This run uses the IHP SG13G2 PDK with a modified .lib file. The gates' delay, capacitance and power values were changed, so the results differ from those of the original IHP SG13G2. The other PDK files (.lef, .gds, wire RC) are unchanged.

**config.mk**
```make
export PLATFORM = ihp-sg13g2
export DESIGN_NAME = la_nandtree_pipe
export DESIGN_NICKNAME = d
export VERILOG_FILES = /design/src/rtl/la_nandtree_pkg.sv /design/src/rtl/la_nandtree_stage.sv /design/src/rtl/la_nandtree_pipe.sv
export SDC_FILE = /design/constraint.sdc
export NUM_CORES = 1
export LEC_CHECK = 0
export ABC_AREA = 0
export BUFFER_PORTS_ARGS = -buffer_cell sg13g2_buf_4
export CORE_AREA = 20 20 83 86
export CTS_CLUSTER_SIZE = 4
export DETAILED_ROUTE_END_ITERATION = 16
export DIE_AREA = 0 0 103 106
export HOLD_SLACK_MARGIN = 0.12
export LIB_FILES = /design/modified/sg13g2_stdcell_typ_1p20V_25C.lib
export REMOVE_ABC_BUFFERS = 1
export SETUP_SLACK_MARGIN = 0.4
export SYNTH_ARGS = -nofsm -noshare
export SYNTH_HDL_FRONTEND = slang
export SYNTH_SLANG_ARGS = --single-unit
```
**constraint.sdc**
```tcl
create_clock -name clk -period 0.8 [get_ports clk]
set_input_delay 0.08 -clock clk [delete_from_list [all_inputs] [get_ports clk]]
set_output_delay 0.08 -clock clk [all_outputs]
set_load 0.05 [all_outputs]
```
**src/rtl/la_nandtree_pkg.sv**
```systemverilog
// Shared elaboration-time helpers for the NAND reduction tree: level counts,
// padded operand counts and the layout of the inter-stage data bus.
package la_nandtree_pkg;

    // Smallest L with 2**L >= n.
    function automatic int clog2(input int n);
        int r;
        int v;
        r = 0;
        v = 1;
        while (v < n) begin
            v = v * 2;
            r = r + 1;
        end
        return r;
    endfunction

    // Operand count after padding up to a power of two.
    function automatic int pad_ops(input int n);
        return 1 << clog2(n);
    endfunction

    // AND levels handled by each register group; the last group takes what is left.
    function automatic int levels_per_stage(input int n, input int stages);
        if (stages <= 0) begin
            return 0;
        end
        return (clog2(n) + stages - 1) / stages;
    endfunction

    // Operands still live at the input of group k (k = stages means the final output).
    function automatic int ops_at(input int n, input int stages, input int k);
        int lv;
        lv = k * levels_per_stage(n, stages);
        if (lv > clog2(n)) begin
            lv = clog2(n);
        end
        return pad_ops(n) >> lv;
    endfunction

    // Bit offset of segment k in the concatenated inter-stage bus.
    function automatic int seg_off(input int n, input int stages, input int w, input int k);
        int s;
        s = 0;
        for (int j = 0; j < k; j++) begin
            s = s + ops_at(n, stages, j) * w;
        end
        return s;
    endfunction

endpackage

```
**src/rtl/la_nandtree_stage.sv**
```systemverilog
// One elastic stage of the reduction tree: LEVELS levels of 2-input AND
// folding IN_OPS operands down to OUT_OPS, followed by a valid/data register.
// The stage's load permission (i_ready) is computed by the parent so the
// ready chain stays a flat function of the stage valid bits.
module la_nandtree_stage
    import la_nandtree_pkg::*;
#(
    parameter int IN_OPS  = 2,
    parameter int OUT_OPS = 1,
    parameter int W       = 8,
    parameter int LEVELS  = 1
) (
    input  logic                 i_clk,
    input  logic                 i_nreset,
    input  logic                 i_valid,
    input  logic                 i_ready,
    input  logic [IN_OPS*W-1:0]  i_data,
    output logic                 o_valid,
    output logic [OUT_OPS*W-1:0] o_data
);

    localparam int GRP = 1 << LEVELS;

    if (OUT_OPS * GRP != IN_OPS) begin : g_bad_shape
        $error("la_nandtree_stage: IN_OPS must equal OUT_OPS << LEVELS");
    end

    logic [OUT_OPS*W-1:0] w_and;
    logic                 r_vld;
    logic [OUT_OPS*W-1:0] r_data;

    // Each output operand is the AND of a contiguous group of 2**LEVELS inputs.
    always_comb begin
        w_and = '1;
        for (int j = 0; j < OUT_OPS; j++) begin
            for (int i = 0; i < GRP; i++) begin
                w_and[j*W +: W] = w_and[j*W +: W] & i_data[(j*GRP+i)*W +: W];
            end
        end
    end

    // Valid bit: cleared by reset, reloaded whenever the stage may take a bundle.
    always_ff @(posedge i_clk or negedge i_nreset) begin
        if (!i_nreset) begin
            r_vld <= 1'b0;
        end else if (i_ready) begin
            r_vld <= i_valid;
        end
    end

    // Data only moves on an actual transfer; it is meaningless while r_vld is low.
    always_ff @(posedge i_clk) begin
        if (i_valid && i_ready) begin
            r_data <= w_and;
        end
    end

    assign o_valid = r_vld;
    assign o_data  = r_data;

endmodule

```
**src/rtl/la_nandtree_pipe.sv**
```systemverilog
// N-input, W-lane bitwise NAND (or AND) reduction with STAGES elastic
// register groups. Operands beyond N are padded with ones so they never
// affect the result. STAGES=0 gives a purely combinational tree.
module la_nandtree_pipe
    import la_nandtree_pkg::*;
#(
    parameter int N      = 4,
    parameter int W      = 8,
    parameter int STAGES = 1,
    parameter int INV    = 1,
    parameter     PROP   = "DEFAULT"
) (
    input  logic           clk,
    input  logic           nreset,
    input  logic           in_valid,
    output logic           in_ready,
    input  logic [N*W-1:0] a,
    output logic           out_valid,
    input  logic           out_ready,
    output logic [W-1:0]   z
);

    localparam int L     = clog2(N);
    localparam int NP    = pad_ops(N);
    localparam int W_PAD = NP * W;

    if (N < 2) begin : g_bad_n
        $error("la_nandtree_pipe: N must be at least 2");
    end
    if (STAGES < 0 || STAGES > L) begin : g_bad_stages
        $error("la_nandtree_pipe: STAGES must be in 0..ceil(log2 N)");
    end
    if (PROP == "") begin : g_bad_prop
        $error("la_nandtree_pipe: PROP must name an implementation property");
    end

    logic [W_PAD-1:0] w_pad;
    logic [W-1:0]     w_red;

    // Pad missing operands with all-ones so they are neutral for AND.
    always_comb begin
        w_pad = '1;
        w_pad[N*W-1:0] = a;
    end

    if (STAGES == 0) begin : g_comb
        // Whole tree in one combinational cone; handshake passes straight through.
        always_comb begin
            w_red = '1;
            for (int k = 0; k < NP; k++) begin
                w_red = w_red & w_pad[k*W +: W];
            end
        end
        assign out_valid = in_valid;
        assign in_ready  = out_ready;
    end else begin : g_pipe
        localparam int BUS_W = seg_off(N, STAGES, W, STAGES + 1);

        logic [BUS_W-1:0] w_bus;
        logic [STAGES:0]  w_vld;
        logic [STAGES:0]  w_full;
        logic [STAGES-1:0] w_rdy;

        assign w_bus[W_PAD-1:0] = w_pad;
        assign w_vld[0]         = in_valid;

        // Stage s may load unless it and every stage after it are full and the
        // sink is stalled; this is ~vld[s] | ready[s+1] unrolled.
        always_comb begin
            w_full = '0;
            w_rdy  = '0;
            w_full[STAGES] = 1'b1;
            for (int j = STAGES - 1; j >= 0; j--) begin
                w_full[j] = w_full[j+1] & w_vld[j+1];
                w_rdy[j]  = out_ready | ~w_full[j];
            end
        end

        for (genvar g = 0; g < STAGES; g++) begin : g_stage
            localparam int OPS_I = ops_at(N, STAGES, g);
            localparam int OPS_O = ops_at(N, STAGES, g + 1);
            localparam int OFF_I = seg_off(N, STAGES, W, g);
            localparam int OFF_O = seg_off(N, STAGES, W, g + 1);
            localparam int LV    = clog2(OPS_I) - clog2(OPS_O);

            la_nandtree_stage #(
                .IN_OPS (OPS_I),
                .OUT_OPS(OPS_O),
                .W      (W),
                .LEVELS (LV)
            ) u_stage (
                .i_clk   (clk),
                .i_nreset(nreset),
                .i_valid (w_vld[g]),
                .i_ready (w_rdy[g]),
                .i_data  (w_bus[OFF_I +: OPS_I*W]),
                .o_valid (w_vld[g+1]),
                .o_data  (w_bus[OFF_O +: OPS_O*W])
            );
        end

        assign w_red     = w_bus[seg_off(N, STAGES, W, STAGES) +: W];
        assign out_valid = w_vld[STAGES];
        assign in_ready  = w_rdy[0];
    end

    // Final inversion sits after the last register.
    assign z = (INV != 0) ? ~w_red : w_red;

endmodule
```
**ihp-sg13g2_excerpts/config.mk**
```make
# Some lines of ihp-sg13g2/config.mk
# The design's config.mk overrides what is set with ?=.
export DONT_USE_CELLS += \
sg13g2_lgcp_1 \
sg13g2_sighold \
sg13g2_slgcp_1 \
sg13g2_dfrbp_2
export CORE_MARGIN ?= 17.5
export PLACE_DENSITY ?= 0.65
export MIN_ROUTING_LAYER    ?= Metal2
export MAX_ROUTING_LAYER    ?= Metal5
```
**ihp-sg13g2_excerpts/tech.lef**
```lef
# Some lines of ihp-sg13g2/lef/sg13g2_tech.lef
LAYER Metal2
  TYPE ROUTING ;
  DIRECTION VERTICAL ;
  PITCH 0.48 ;
  WIDTH 0.20 ;
END Metal2
LAYER Metal3
  TYPE ROUTING ;
  DIRECTION HORIZONTAL ;
  PITCH 0.42 ;
  WIDTH 0.20 ;
END Metal3
LAYER Metal4
  TYPE ROUTING ;
  DIRECTION VERTICAL ;
  PITCH 0.48 ;
  WIDTH 0.20 ;
END Metal4
LAYER Metal5
  TYPE ROUTING ;
  DIRECTION HORIZONTAL ;
  PITCH 0.42 ;
  WIDTH 0.20 ;
END Metal5
# Some lines of ihp-sg13g2/lef/sg13g2_stdcell.lef
SITE CoreSite
  CLASS CORE ;
  SIZE 0.48 BY 3.78 ;
END CoreSite
```
**ihp-sg13g2_excerpts/setRC.tcl**
```tcl
# Some lines of ihp-sg13g2/setRC.tcl
# kohm/um and pF/um, for estimates until the routed wires are extracted.
set_layer_rc -layer Metal2 -resistance 2.53519E-03 -capacitance 1.69121E-04
set_layer_rc -layer Metal3 -resistance 1.54329E-03 -capacitance 1.82832E-04
set_layer_rc -layer Metal4 -resistance 6.31424E-04 -capacitance 1.66454E-04
set_layer_rc -layer Metal5 -resistance 6.84051E-04 -capacitance 8.57431E-05
set_wire_rc -signal -resistance 2.07259E-03 -capacitance 1.73072E-04
set_wire_rc -clock -resistance 2.48603E-03 -capacitance 1.44812E-04
```
**ihp-sg13g2_excerpts/modified/cells.lib**
```liberty
/* modified .lib (not the original values) */
/* An excerpt, not the whole library; the values are the modified ones that the flow read. It holds,
   for a selection of cell families, the type with the most total area after synthesis (run 1). Some
   cells of the worst setup path after layout (run 1) are included. Some of that path's arcs have
   their delay table, with only the index points near the path's slews and loads. Of an arc's
   conditions, only those that set its delay on the path are kept. Further tables are examples, with
   their first few index points only. Other cells, attributes and tables are omitted. */
/* /design/modified/sg13g2_stdcell_typ_1p20V_25C.lib (modified) */
library (sg13g2_stdcell_typ_1p20V_25C) {
  delay_model : table_lookup;
  capacitive_load_unit (1,pf);
  leakage_power_unit : "1pW";
  time_unit : "1ns";
  voltage_unit : "1V";
  nom_voltage : 1.2;
  power_lut_template (POWER_7x7ds1) {
    variable_1 : input_transition_time;
    variable_2 : total_output_net_capacitance;
  }
  lu_table_template (TIMING_DELAY_7x7ds1) {
    variable_1 : input_net_transition;
    variable_2 : total_output_net_capacitance;
  }
  power_lut_template (passive_POWER_7x1ds1) {
    variable_1 : input_transition_time;
  }
  cell (sg13g2_and4_1) {
    area : 14.5152;
    cell_leakage_power : 353.948;
    pin (X) {
      direction : "output";
      function : "(A*B*C*D)";
      max_capacitance : 0.3;
      timing () {
        related_pin : "A";
        timing_sense : positive_unate;
        timing_type : combinational;
        cell_rise (TIMING_DELAY_7x7ds1) {
          index_1 ("0.0186, 0.0966, 0.174");
          index_2 ("0.001, 0.0234, 0.039");
          values ( \
            "0.0659941, 0.114057, 0.140486", \
            "0.0834388, 0.1319, 0.158282", \
            "0.0976865, 0.146679, 0.173237" \
          );
        }
      }
      internal_power () {
        related_pin : "D";
        rise_power (POWER_7x7ds1) {
          index_1 ("0.0186, 0.0966, 0.174");
          index_2 ("0.001, 0.0234, 0.039");
          values ( \
            "0.0126246, 0.0129217, 0.0129687", \
            "0.0123791, 0.0127527, 0.0127888", \
            "0.0123732, 0.0125955, 0.01266" \
          );
        }
      }
    }
    pin (A) {
      direction : "input";
      capacitance : 0.00182472;
    }
    pin (B) {
      direction : "input";
      capacitance : 0.00192176;
    }
    pin (C) {
      direction : "input";
      capacitance : 0.00191822;
    }
    pin (D) {
      direction : "input";
      capacitance : 0.00192435;
    }
  }
  cell (sg13g2_buf_8) {
    area : 23.5872;
    cell_leakage_power : 1842.56;
    pin (X) {
      direction : "output";
      function : "A";
      max_capacitance : 2.4;
      timing () {
        related_pin : "A";
        timing_sense : positive_unate;
        timing_type : combinational;
        cell_rise (TIMING_DELAY_7x7ds1) {
          index_1 ("0.0186, 0.0966");
          index_2 ("0.001, 0.1872");
          values ( \
            "0.0329635, 0.0759395", \
            "0.0552703, 0.0989401" \
          );
        }
      }
    }
    pin (A) {
      direction : "input";
      capacitance : 0.00805183;
    }
  }
  cell (sg13g2_dfrbpq_1) {
    area : 48.9888;
    cell_leakage_power : 627.935;
    pin (Q) {
      direction : "output";
      function : "IQ";
      max_capacitance : 0.3;
      timing () {
        related_pin : "CLK";
        timing_sense : non_unate;
        timing_type : rising_edge;
        cell_rise (TIMING_DELAY_7x7ds1) {
          index_1 ("0.0186, 0.0966");
          index_2 ("0.001, 0.0234");
          values ( \
            "0.128176, 0.181676", \
            "0.158984, 0.212956" \
          );
        }
      }
    }
    pin (CLK) {
      direction : "input";
      capacitance : 0.00193878;
      internal_power () {
        rise_power (passive_POWER_7x1ds1) {
          index_1 ("0.0186, 0.0966, 0.174");
          values ( \
            "0.00817463, 0.00788877, 0.00790831" \
          );
        }
      }
    }
    pin (D) {
      direction : "input";
      capacitance : 0.000993734;
    }
    pin (RESET_B) {
      direction : "input";
      capacitance : 0.00356066;
    }
    ff (IQ,IQN) {
      clear : "RESET_B'";
      clocked_on : "CLK";
      next_state : "D";
    }
  }
  cell (sg13g2_inv_1) {
    area : 5.4432;
    cell_leakage_power : 106.475;
    pin (Y) {
      direction : "output";
      function : "!(A)";
      max_capacitance : 0.3;
      timing () {
        related_pin : "A";
        timing_sense : negative_unate;
        timing_type : combinational;
        cell_rise (TIMING_DELAY_7x7ds1) {
          index_1 ("0.0186, 0.0966, 0.174");
          index_2 ("0.001, 0.0234, 0.039");
          values ( \
            "0.0127501, 0.0526361, 0.0794449", \
            "0.0246967, 0.078975, 0.106852", \
            "0.0306648, 0.0998386, 0.130967" \
          );
        }
      }
    }
    pin (A) {
      direction : "input";
      capacitance : 0.00286745;
    }
  }
  cell (sg13g2_mux2_1) {
    area : 18.144;
    cell_leakage_power : 603.531;
    pin (X) {
      direction : "output";
      function : "(!S*A0)+(S*A1)";
      max_capacitance : 0.3;
      timing () {
        related_pin : "S";
        timing_sense : negative_unate;
        timing_type : combinational;
        when : "(A0 * !A1)";
        cell_fall (TIMING_DELAY_7x7ds1) {
          index_1 ("0.0186, 0.0966, 0.174");
          index_2 ("0.001, 0.0234, 0.039");
          values ( \
            "0.079006, 0.11667, 0.137262", \
            "0.0980354, 0.135658, 0.15632", \
            "0.110162, 0.147717, 0.168464" \
          );
        }
      }
      internal_power () {
        related_pin : "S";
        rise_power (POWER_7x7ds1) {
          index_1 ("0.0186, 0.0966");
          index_2 ("0.001, 0.0234");
          values ( \
            "0.00653527, 0.00680931", \
            "0.00646951, 0.00672965" \
          );
        }
      }
    }
    pin (A0) {
      direction : "input";
      capacitance : 0.00275274;
    }
    pin (A1) {
      direction : "input";
      capacitance : 0.00285576;
    }
    pin (S) {
      direction : "input";
      capacitance : 0.00499981;
    }
  }
  cell (sg13g2_nand2b_2) {
    area : 14.5152;
    cell_leakage_power : 295.261;
    pin (Y) {
      direction : "output";
      function : "!(!A_N*B)";
      max_capacitance : 0.6;
      timing () {
        related_pin : "B";
        timing_sense : negative_unate;
        timing_type : combinational;
        cell_fall (TIMING_DELAY_7x7ds1) {
          index_1 ("0.0186, 0.0966");
          index_2 ("0.001, 0.0468");
          values ( \
            "0.0145731, 0.0684209", \
            "0.0257307, 0.0902993" \
          );
        }
      }
    }
    pin (A_N) {
      direction : "input";
      capacitance : 0.00147379;
    }
    pin (B) {
      direction : "input";
      capacitance : 0.00376249;
    }
  }
  cell (sg13g2_tiehi) {
    area : 7.2576;
    cell_leakage_power : 88.2605;
    pin (L_HI) {
      direction : "output";
      function : "1";
    }
  }
}
```
# results with the modified .lib
Yosys cells after proc, flatten, opt, wreduce, memory -nomap -nowiden
Cells that the tools add are included.

Register bits: 9. Bits in latches: 0. Bits in writable memories: 0. ROM bits: 0. Bits of input ports: 36. Output and inout port bits: 10. Logic and storage cells: 9. Memories kept: 0.

Add/subtract/negate cells: 0. $mul: 0. Divide/modulo/power cells: 0. Order comparisons: 0. Equality and inequality tests: 0. Shifts and indexed selects: 0. Muxes and demuxes: 0. Bitwise logic cells: 6. Reduce and logical (&&, ||, !) cells: 1.

Operator list (number): $and A8 B8 Y8 (3); $not A8 Y8 (1); $logic_and A1 B1 Y1 (1); $not A1 Y1 (1); $or A1 B1 Y1 (1).

Logic depth before layout (Yosys ltp)
Gate-level depths: netlist (run 1).

Depth in word-level cells: 3. Depth in mapped cells: 4. Depth with buffers taken out: 3.

Cells and area by module
From an unflattened synthesis (run 1), not the netlist that was laid out.

Cell total of the unflattened synthesis: 38. Area total of the unflattened synthesis: 814.7 µm².

By module, submodules not included: la_nandtree_stage (instances 1, cells each 29, area each 762.0 µm², seq. area each 440.9 µm²); la_nandtree_pipe (instances 1, cells each 9, area each 52.6 µm², seq. area each 0.0 µm²).

Worst setup path after synthesis (run 1)
No wires, ideal clock.

Path type: register to register. From: register g_pipe.g_stage[0].u_stage.r_vld. To: register g_pipe.g_stage[0].u_stage.r_data[0]. Library setup time: 0.096 ns. Arrival time: 0.522 ns. Required time: 0.704 ns. Path slack: 0.182 ns. Cell stages (with the launch flop): 5. Path buffers: 1. Clock period less this slack: 0.618 ns. Path through: dfrbpq_1 nand2b_2 nand2_2 buf_8 mux2_1.

Cells in the longest elaborated chain, start to end: 3.

RTL lines: start: declaration (line la_nandtree_stage.sv:29) `logic r_vld;`; start signal: assignment (line la_nandtree_stage.sv:47) `r_vld <= i_valid;`; $not A1 Y1 (line la_nandtree_pipe.sv:75) `w_rdy[j] = out_ready | ~w_full[j];`; $or A1 B1 Y1 (line la_nandtree_pipe.sv:75); named net in_ready (line la_nandtree_pipe.sv:16) `output logic in_ready,`; $logic_and A1 B1 Y1 (line la_nandtree_stage.sv:53) `if (i_valid && i_ready) begin`; end signal: assignment (line la_nandtree_stage.sv:54) `r_data <= w_and;`; end: declaration (line la_nandtree_stage.sv:30) `logic [OUT_OPS*W-1:0] r_data;`.

The timed path passes the listed nets, and every way through them passes these cells. A chain may end at the register's enable or synchronous reset.

Final worst setup path (run 1)
From: register g_pipe.g_stage[0].u_stage.r_vld. To: register g_pipe.g_stage[0].u_stage.r_data[4].

Cells in the longest elaborated chain, start to end: 3.

RTL lines (line): $not A1 Y1 (la_nandtree_pipe.sv:75); $or A1 B1 Y1 (la_nandtree_pipe.sv:75); $logic_and A1 B1 Y1 (la_nandtree_stage.sv:53).

Every way passes these cells.

The excerpt's cells in the synthesized netlist (run 1)
Cells by type: dfrbpq_1 (number 9, area 440.9 µm²); mux2_1 (number 8, area 145.2 µm²); and4_1 (number 8, area 116.1 µm²); inv_1 (number 8, area 43.5 µm²); buf_8 (number 1, area 23.6 µm²); nand2b_2 (number 1, area 14.5 µm²); tiehi (number 1, area 7.3 µm²); types not in the excerpt (2) (number 2, area 20.0 µm²); all cells (number 38, area 811.0 µm²).

Worst setup path after layout (run 1), arc by arc
Loads are pin plus wire capacitance. Wire resistance can move a delay away from a plain table lookup.

Path type: register to register. Clock arrival at the launching flip-flop: 0.0832 ns.

Arcs: dfrbpq_1 (pins CLK->Q, edge in and out rise->rise, input wire delay 0.0000 ns, input slew 0.0246 ns, load 0.0070 pF, arc delay 0.1448 ns); nand2b_2 (pins B->Y, edge in and out rise->fall, input wire delay 0.0000 ns, input slew 0.0317 ns, load 0.0127 pF, arc delay 0.0306 ns); nand2_2 (pins A->Y, edge in and out fall->rise, input wire delay 0.0002 ns, input slew 0.0271 ns, load 0.0195 pF, arc delay 0.0265 ns); buf_8 (pins A->X, edge in and out rise->rise, input wire delay 0.0002 ns, input slew 0.0262 ns, load 0.0344 pF, arc delay 0.0425 ns); mux2_1 (pins S->X, edge in and out rise->fall, input wire delay 0.0009 ns, input slew 0.0176 ns, load 0.0025 pF, arc delay 0.0812 ns).

Arrival time: 0.4103 ns. Required time: 0.7919 ns. Path slack: 0.3816 ns.

# results with the modified .lib
==> metrics.md, run 1 <==
| Metric | Value |
|---|---|
| Status | complete, no violations |
| CP Capture Point | g_pipe.g_stage[0].u_stage.o_data[4] |
| Yosys top cell by area | dfrbpq_1 |
| Die area | ~11000 µm² |
| Max Clk Rate | 2.39 GHz |
| GRT Total Usage | ~3.3% |
| Filler cells | between 200 and 250 |
| Row count | 16 |
| Setup TNS | 0 ps |
| Via count | 435 |
| Synthesized instance count | 38 |
| Congestion Overflow GR | 0 |
| Pleak | 242 nW |
| Final setup viols | 0 |
| Routed WL | 2.44 mm |
| Maximum clock path buffer count | 2 |
| Nets@finish | 140 |
| First-pass GRT wire length | 3.56 mm |
| Die width | 103 µm |
| Comb power frac | 26.6% |
| Wirelength per Cell | 23.7 µm |
| Post-synthesis cell type count | 9 |
| Net Sw Frac | 19.7% |
| Placeable Area | 3770 µm² |
| Max-fanout violation count | 0 |
| First-pass iteration count of the detailed router | 2 |
| # Taps | 0 |
| Hold Crit Class | in -> reg |
| Synth warnings | 1 |
| Sequential-to-total area share from yosys stat | 54.4% |
| Vias/cell | 4.22 |
| Peak supply drop | 3.59 mV |
| Residual DRC | 0 |
| Worst slew margin | between 90% and 100% |
| Most common cell in the synthesized netlist | dfrbpq_1 |
| Fin. Hold Viols | 0 |
| Multi-input gate area | 296 µm² |
| Initial antenna violation count | 0 |
| Max Slew Vio Count | 0 |
| Num CTS Buffers | 3 |
| CP max FO | 5 |
| Skew-Pair Late Insertion Delay | 80 ps |
| Number of global-route vias before repair | 507 |
| Height of the die | ~110 µm |
| Crit-path cells | nand2b_2 -> nand2_2 -> buf_8 -> mux2_1 |
| Yosys reg bits | 9 |
| Final Cycle Share | 52.3% |
| Layout area overhead | 116% |
| Post-DP HPWL | 2.12 mm |
| Fraction of layout cells with a size suffix above 1 | 60.2% |
| Reg2reg end | g_pipe.g_stage[0].u_stage.o_data[4] |
| # clock sinks | 9 |
| Slowest CP cell | dfrbpq_1 |
| # Max-Cap Violations | 0 |
| Register area | 448 µm² |
| Worst EP required | roughly 790 ps |
| Worst slew pin tran | 44.3 ps |
| Largest net degree at the start of global routing | 6 |
| P_int | a little under 0.7 mW |
| RSZ-0062 raised after global routing | true |
| Mean Syn Cell Area | 21.3 µm² |
| IO Count | 46 |
| RePlAce Congestion | 0.546 |
| Crit. End Element | register |
| Slowest stage delay, CP | 140 ps |
| Top cells by count, synth | dfrbpq_1, and4_1, inv_1, mux2_1 |
| DR iter-0 viols | 15 |
| Fin area | between 1500 and 2000 µm² |
| CP Data Arrival Time | 410 ps |
| Minimum clock period | ~420 ps |
| Skew final | 0.219 ps |
| CP Launch Type | register |
| R2r startpoint | g_pipe.g_stage[0].u_stage.o_valid |
| Routed Antenna Nets | 0 |
| Clock slew at reported path FFs | 20 ps |
| Starting density of the core | 21.5% |
| ANT cells | 0 |
| Worst-case reg-to-reg path depth | 4 |
| Kind of critical path | reg -> reg |
| # port buffers | 45 |
| Root Buffer | buf_2 |
| H-Tree Level Count | 1 |
| Top cells by area, synth | dfrbpq_1, mux2_1, and4_1 |
| Placed Area | 1490 µm² |
| Main flop type after synthesis | dfrbpq_1 |
| CTS tree | done |
| Cell Pwr Density | 489 nW/µm² |
| Share of the synthesized area in the top cell type | between 50% and 60% |
| FF-to-FF setup slack | 380 ps |
| Clock power frac | 17.2% |
| Seq pwr share | 56.2% |
| Sw power | 0.168 mW |
| Post-Syn Area | between 800 and 900 µm² |
| Worst setup path start | g_pipe.g_stage[0].u_stage.o_valid |
worst max-delay path: cells and delay by family (launching register included):
kind / cells / cell delay, ps
flops: 1 / 140
simple gates: 2 / 60
mux: 1 / 80
buf+inv: 1 / 40
layout make-up:
class / instances / area share, %
clock buffers: 4 / 1.97
inverters: 8 / 3.11
multi-input cells: 19 / 16.9
flip-flops and latches: 9 / 25.6
tie cells: 8 / 3.32
repair buffers: 55 / 49.1
power groups by stage:
stage                     logic (mW)  registers, mW  clock network, mW
after floorplan               0.0713          0.484                  0
after global placement         0.180          0.481                  0
after detailed placement       0.184          0.481                  0
after CTS                      0.219          0.477              0.157
after global routing           0.242          0.481              0.179
final                          0.227          0.480              0.147
layer usage:
metal / up-vias / part of all wire (%) / track usage (%) / wire length, µm
Metal4: 0 / 0 / 0 / 0
Metal3: 0 / 49 / 5.73 / 1200
Metal2: 177 / 51 / 7.59 / 1240
Metal1: 258 / - / - / -
Metal5: - / 0 / 0 / 0
how the worst min path moves through the flow:
stage	endpoint	startpoint	cells past startpoint	slack, ps
detailed placement	g_pipe.g_stage[0].u_stage.o_valid	in_valid	2	180
CTS	g_pipe.g_stage[0].u_stage.o_valid	in_valid	2	90
floorplan	g_pipe.g_stage[0].u_stage.o_valid	in_valid	1	140
global placement	g_pipe.g_stage[0].u_stage.o_valid	in_valid	2	180
global route	g_pipe.g_stage[0].u_stage.o_valid	out_ready	3	120
finish	g_pipe.g_stage[0].u_stage.o_valid	out_ready	3	130
registers in the layout, summed over array words and instances, names as in the netlist:
register	cells
g_pipe.g_stage.u_stage.o_data	8
g_pipe.g_stage.u_stage.o_valid	1
layout by cell type (no fill, tap or decap):
cell type	count
dfrbpq_2	4
buf_2	3
nand2b_1	1
buf_1	7
buf_8	11
mux2_1	8
nand2b_2	1
dfrbpq_1	5
and4_1	8
nand2_2	1
dlygate4sd3_1	2
buf_4	36
inv_1	2
inv_2	6
tiehi	8
per-stage QoR:
| stage | util (%) | worst slack (ps) | total power [mW] | hold WS, ps | instances |
|---|---|---|---|---|---|
| 3_3_place_gp | 39.5 | 380 | 0.661 | 177 | 89 |
| 3_5_place_dp | 39.5 | 373 | 0.665 | 178 | 89 |
| 4_1_cts | 44.4 | 382 | 0.853 | 86.0 | 99 |
| 5_1_grt | 46.3 | 364 | 0.902 | 122 | 103 |
| 2_1_floorplan | - | 185 | 0.555 | 139 | 44 |
| 6_report | 46.3 | 382 | 0.855 | 125 | 103 |
logic make-up after synthesis:
logic type | count (synthesis) | share of synthesized area [%]
muxes | 8 | 17.9
and+or+nand+nor | 11 | 18.6
other | 1 | 0.895
buffers and inverters | 9 | 8.28
DFF | 9 | 54.4
repair_timing:
item | 4_1_cts | 5_1_grt
gates resized for setup | 10 | 11
hold buffers | 1 | 1
hold endpoints to repair | 2 | 1
setup endpoints to repair | 15 | 18
pin swaps | 1 | 0
setup buffers | 5 | 3
Note: power is estimated with default switching activity, not from simulation.
==> run 2, diff against run 1 <==
--- a/config.mk
+++ b/config.mk
@@ -5,7 +5,7 @@
 export SDC_FILE = /design/constraint.sdc
 export NUM_CORES = 1
 export LEC_CHECK = 0
-export ABC_AREA = 0
+export ABC_AREA = 1
 export BUFFER_PORTS_ARGS = -buffer_cell sg13g2_buf_4
 export CORE_AREA = 20 20 83 86
 export CTS_CLUSTER_SIZE = 4
# results with the modified .lib
==> metrics.md, run 2 <==
| Metric | Value |
|---|---|
| Status | complete, no violations (unchanged) |
| RSZ-0062 raised after global routing | true (unchanged) |
| Congestion Overflow GR | 0 (unchanged) |
| HP Start | a[22] (was out_ready) |
| Wirelength per Cell | 20.0 µm (was 23.7 µm) |
| Pleak | 227 nW (was 242 nW) |
| Final Cycle Share | 50.5% (was 52.3%) |
| Fraction of layout cells with a size suffix above 1 | 54.3% (was 60.2%) |
| ANT cells | 0 (unchanged) |
| Max-fanout violation count | 0 (unchanged) |
| Minimum clock period | 404 ps (was 418 ps) |
| Layout area overhead | 96.6% (was 116%) |
| Wire length on Metal2 | 1.34 mm (was 1.24 mm) |
| Sw power | 0.177 mW (was 0.168 mW) |
| Max FFs per register | 8 (unchanged) |
| Commonest non-fill, non-tap cell in the layout | buf_4 (unchanged) |
| Num CTS Buffers | 3 (unchanged) |
| Total chip power | 0.848 mW (was 0.855 mW) |
| Skew-Pair Late Insertion Delay | 80 ps (about the same) |
| Synthesized instance count | 74 (was 38) |
| First-pass iteration count of the detailed router | 3 (was 2) |
| Nets@finish | 175 (was 140) |
| Post-synthesis cell type count | 9 (unchanged) |
| Net Sw Frac | 20.9% (was 19.7%) |
| RePlAce Congestion | 0.541 (was 0.546) |
| CTS tree | done (unchanged) |
| Starting density of the core | 25.2% (was 21.5%) |
| Skew final | 2.25 ps (was 0.219 ps) |
| Placed Area | 1660 µm² (was 1490 µm²) |
| CP Data Arrival Time | 320 ps (was 410 ps) |
| Yosys top cell by area | dfrbpq_1 (unchanged) |
| Max Slew Vio Count | 0 (unchanged) |
| Die width | 103 µm (unchanged) |
| # Max-Cap Violations | 0 (unchanged) |
| Most common cell in the synthesized netlist | nand2_1 (was dfrbpq_1) |
| Final worst slack | 396 ps (was 382 ps) |
| Worst hold slack | 110 ps (was 125 ps) |
| Worst setup path start | g_pipe.g_stage[0].u_stage.o_valid (unchanged) |
| Commonest non-fill, non-tap cells in the layout | buf_4, nand2_1, nand2_2 (was buf_4, buf_8, and4_1, mux2_1, tiehi) |
| Filler cells | 229 (was 233) |
| Worst-case reg-to-reg path depth | 5 (was 4) |
| Number of global-route vias before repair | 622 (was 507) |
| Worst slack at placement | 415 ps (was 373 ps) |
| Die area | 10900 µm² (unchanged) |
| Peak supply drop | 4.44 mV (was 3.59 mV) |
| R2r startpoint | g_pipe.g_stage[0].u_stage.o_valid (unchanged) |
| Reg2reg end | g_pipe.g_stage[0].u_stage.o_data[7] (was g_pipe.g_stage[0].u_stage.o_data[4]) |
| Largest net degree at the start of global routing | 9 (was 6) |
| Via count | 552 (was 435) |
| Routed Antenna Nets | 0 (unchanged) |
| Synth warnings | 1 (unchanged) |
| Routed WL | 2.75 mm (was 2.44 mm) |
| Final Non-Filler Cells | 138 (was 103) |
| Final setup viols | 0 (unchanged) |
| Row count | 16 (unchanged) |
| DR iter-0 viols | 30 (was 15) |
| Share of the synthesized area in the top cell type | 46.3% (was 54.4%) |
| Mean Syn Cell Area | 12.9 µm² (was 21.3 µm²) |
| Worst slew margin | 97.1% (was 98.2%) |
| Height of the die | 106 µm (unchanged) |
| Fin. Hold Viols | 0 (unchanged) |
| Top cells by count, synth | nand2_1, nand2_2, dfrbpq_1 (was dfrbpq_1, and4_1, inv_1, mux2_1) |
| Metal3 WL | 1.42 mm (was 1.20 mm) |
| Setup TNS | 0 ps (unchanged) |
| Placeable Area | 3770 µm² (unchanged) |
| Seq pwr share | 56.6% (was 56.2%) |
| Hold depth | 5 (was 3) |
| Fin area | 1870 µm² (was 1750 µm²) |
| H-Tree Level Count | 1 (unchanged) |
| Root Buffer | buf_2 (unchanged) |
| Worst slew pin tran | 73.8 ps (was 44.3 ps) |
| First-pass GRT wire length | 4.22 mm (was 3.56 mm) |
| Max Clk Rate | 2.47 GHz (was 2.39 GHz) |
| Yosys reg bits | 9 (unchanged) |
| CP max FO | 3 (was 5) |
| Dpl cells | 126 (was 89) |
| Worst EP required | 720 ps (was 790 ps) |
| Vias/cell | 4.00 (was 4.22) |
| GRT Total Usage | 3.73% (was 3.27%) |
| FF-to-FF setup slack | 400 ps (was 380 ps) |
| Residual DRC | 0 (unchanged) |
| Kind of critical path | reg -> out (was reg -> reg) |
| Crit. End Element | output port (was register) |
| IO Count | 46 (unchanged) |
| # Taps | 0 (unchanged) |
| Clock slew at reported path FFs | 30 ps (was 20 ps) |
| Post-Syn Area | 953 µm² (was 811 µm²) |
| Cts hold-fix bufs | 2 (was 1) |
| Layout Utilization | 49.6% (was 46.3%) |
| Post-DP HPWL | 2.42 mm (was 2.12 mm) |
| Hold Crit Class | in -> reg (unchanged) |
| Initial antenna violation count | 0 (unchanged) |
| Clock power frac | 17.3% (was 17.2%) |
| Main flop type after synthesis | dfrbpq_1 (unchanged) |
| Cell Pwr Density | 453 nW/µm² (was 489 nW/µm²) |
| Top cells by area, synth | dfrbpq_1, nand2_1, nand2_2 (was dfrbpq_1, mux2_1, and4_1) |
| # clock sinks | 9 (unchanged) |
| WHS Endpoint | g_pipe.g_stage[0].u_stage.o_data[6] (was g_pipe.g_stage[0].u_stage.o_valid) |
| Metal4 WL | 2 µm (was 0 µm) |
| Maximum clock path buffer count | 2 (unchanged) |
| CP Launch Type | register (unchanged) |
| Sequential-to-total area share from yosys stat | 46.3% (was 54.4%) |
| P_int | 0.670 mW (was 0.686 mW) |
| # port buffers | 45 (unchanged) |
| Comb power frac | 26.2% (was 26.6%) |
==> run 2: cells by family after synthesis <==
family | after synthesis | synth area share, %
flops | 9 | 46.3
simple gates | 53 | 45.0
other cells | 1 | 0.762
buf+inv | 11 | 8.00
==> run 2: per-layer routing <==
metal	share of wire [%]	track usage (%)
Metal3	51	6.71
Metal2	49	8.41
Metal4	0.073	0
Metal5	0	0
==> run 2: cell type report <==
type	count	area [µm²]	area share, %
tie cells	8	58.1	3.10
multi-input cells	53	432	23.1
flip-flops and latches	9	446	23.8
inverters	11	88.9	4.75
clock buffers	4	34.5	1.84
repair buffers	53	813	43.4
==> run 2: worst max path at each step <==
stage,end,slack (ps),cells after the start
after floorplan,g_pipe.g_stage[0].u_stage.o_data[0],250,4
after global placement,g_pipe.g_stage[0].u_stage.o_data[4],430,5
after detailed placement,g_pipe.g_stage[0].u_stage.o_data[0],410,5
after CTS,in_ready,390,2
after global routing,g_pipe.g_stage[0].u_stage.o_data[3],370,5
final,in_ready,400,2
==> run 2: repair_timing <==
| action | in CTS | in global routing |
|---|---|---|
| endpoints found under the hold margin | 9 | 6 |
| setup buffers | 1 | 5 |
| pin swaps | 1 | 0 |
| setup endpoints to repair | 6 | 18 |
| gates resized for setup | 5 | 16 |
==> run 2: critical path: stages, from the launching register on <==
cell and delay, ps:
dfrbpq_2 160, nand2_2 30, buf_8 50
==> run 2: power by group through the flow <==
stage / logic, mW / clock network, mW / registers (mW)
after floorplan: 0.0717 / 0 / 0.483
after global placement: 0.187 / 0 / 0.479
after detailed placement: 0.191 / 0 / 0.480
after CTS: 0.207 / 0.155 / 0.477
after global routing: 0.243 / 0.170 / 0.480
final: 0.222 / 0.147 / 0.480
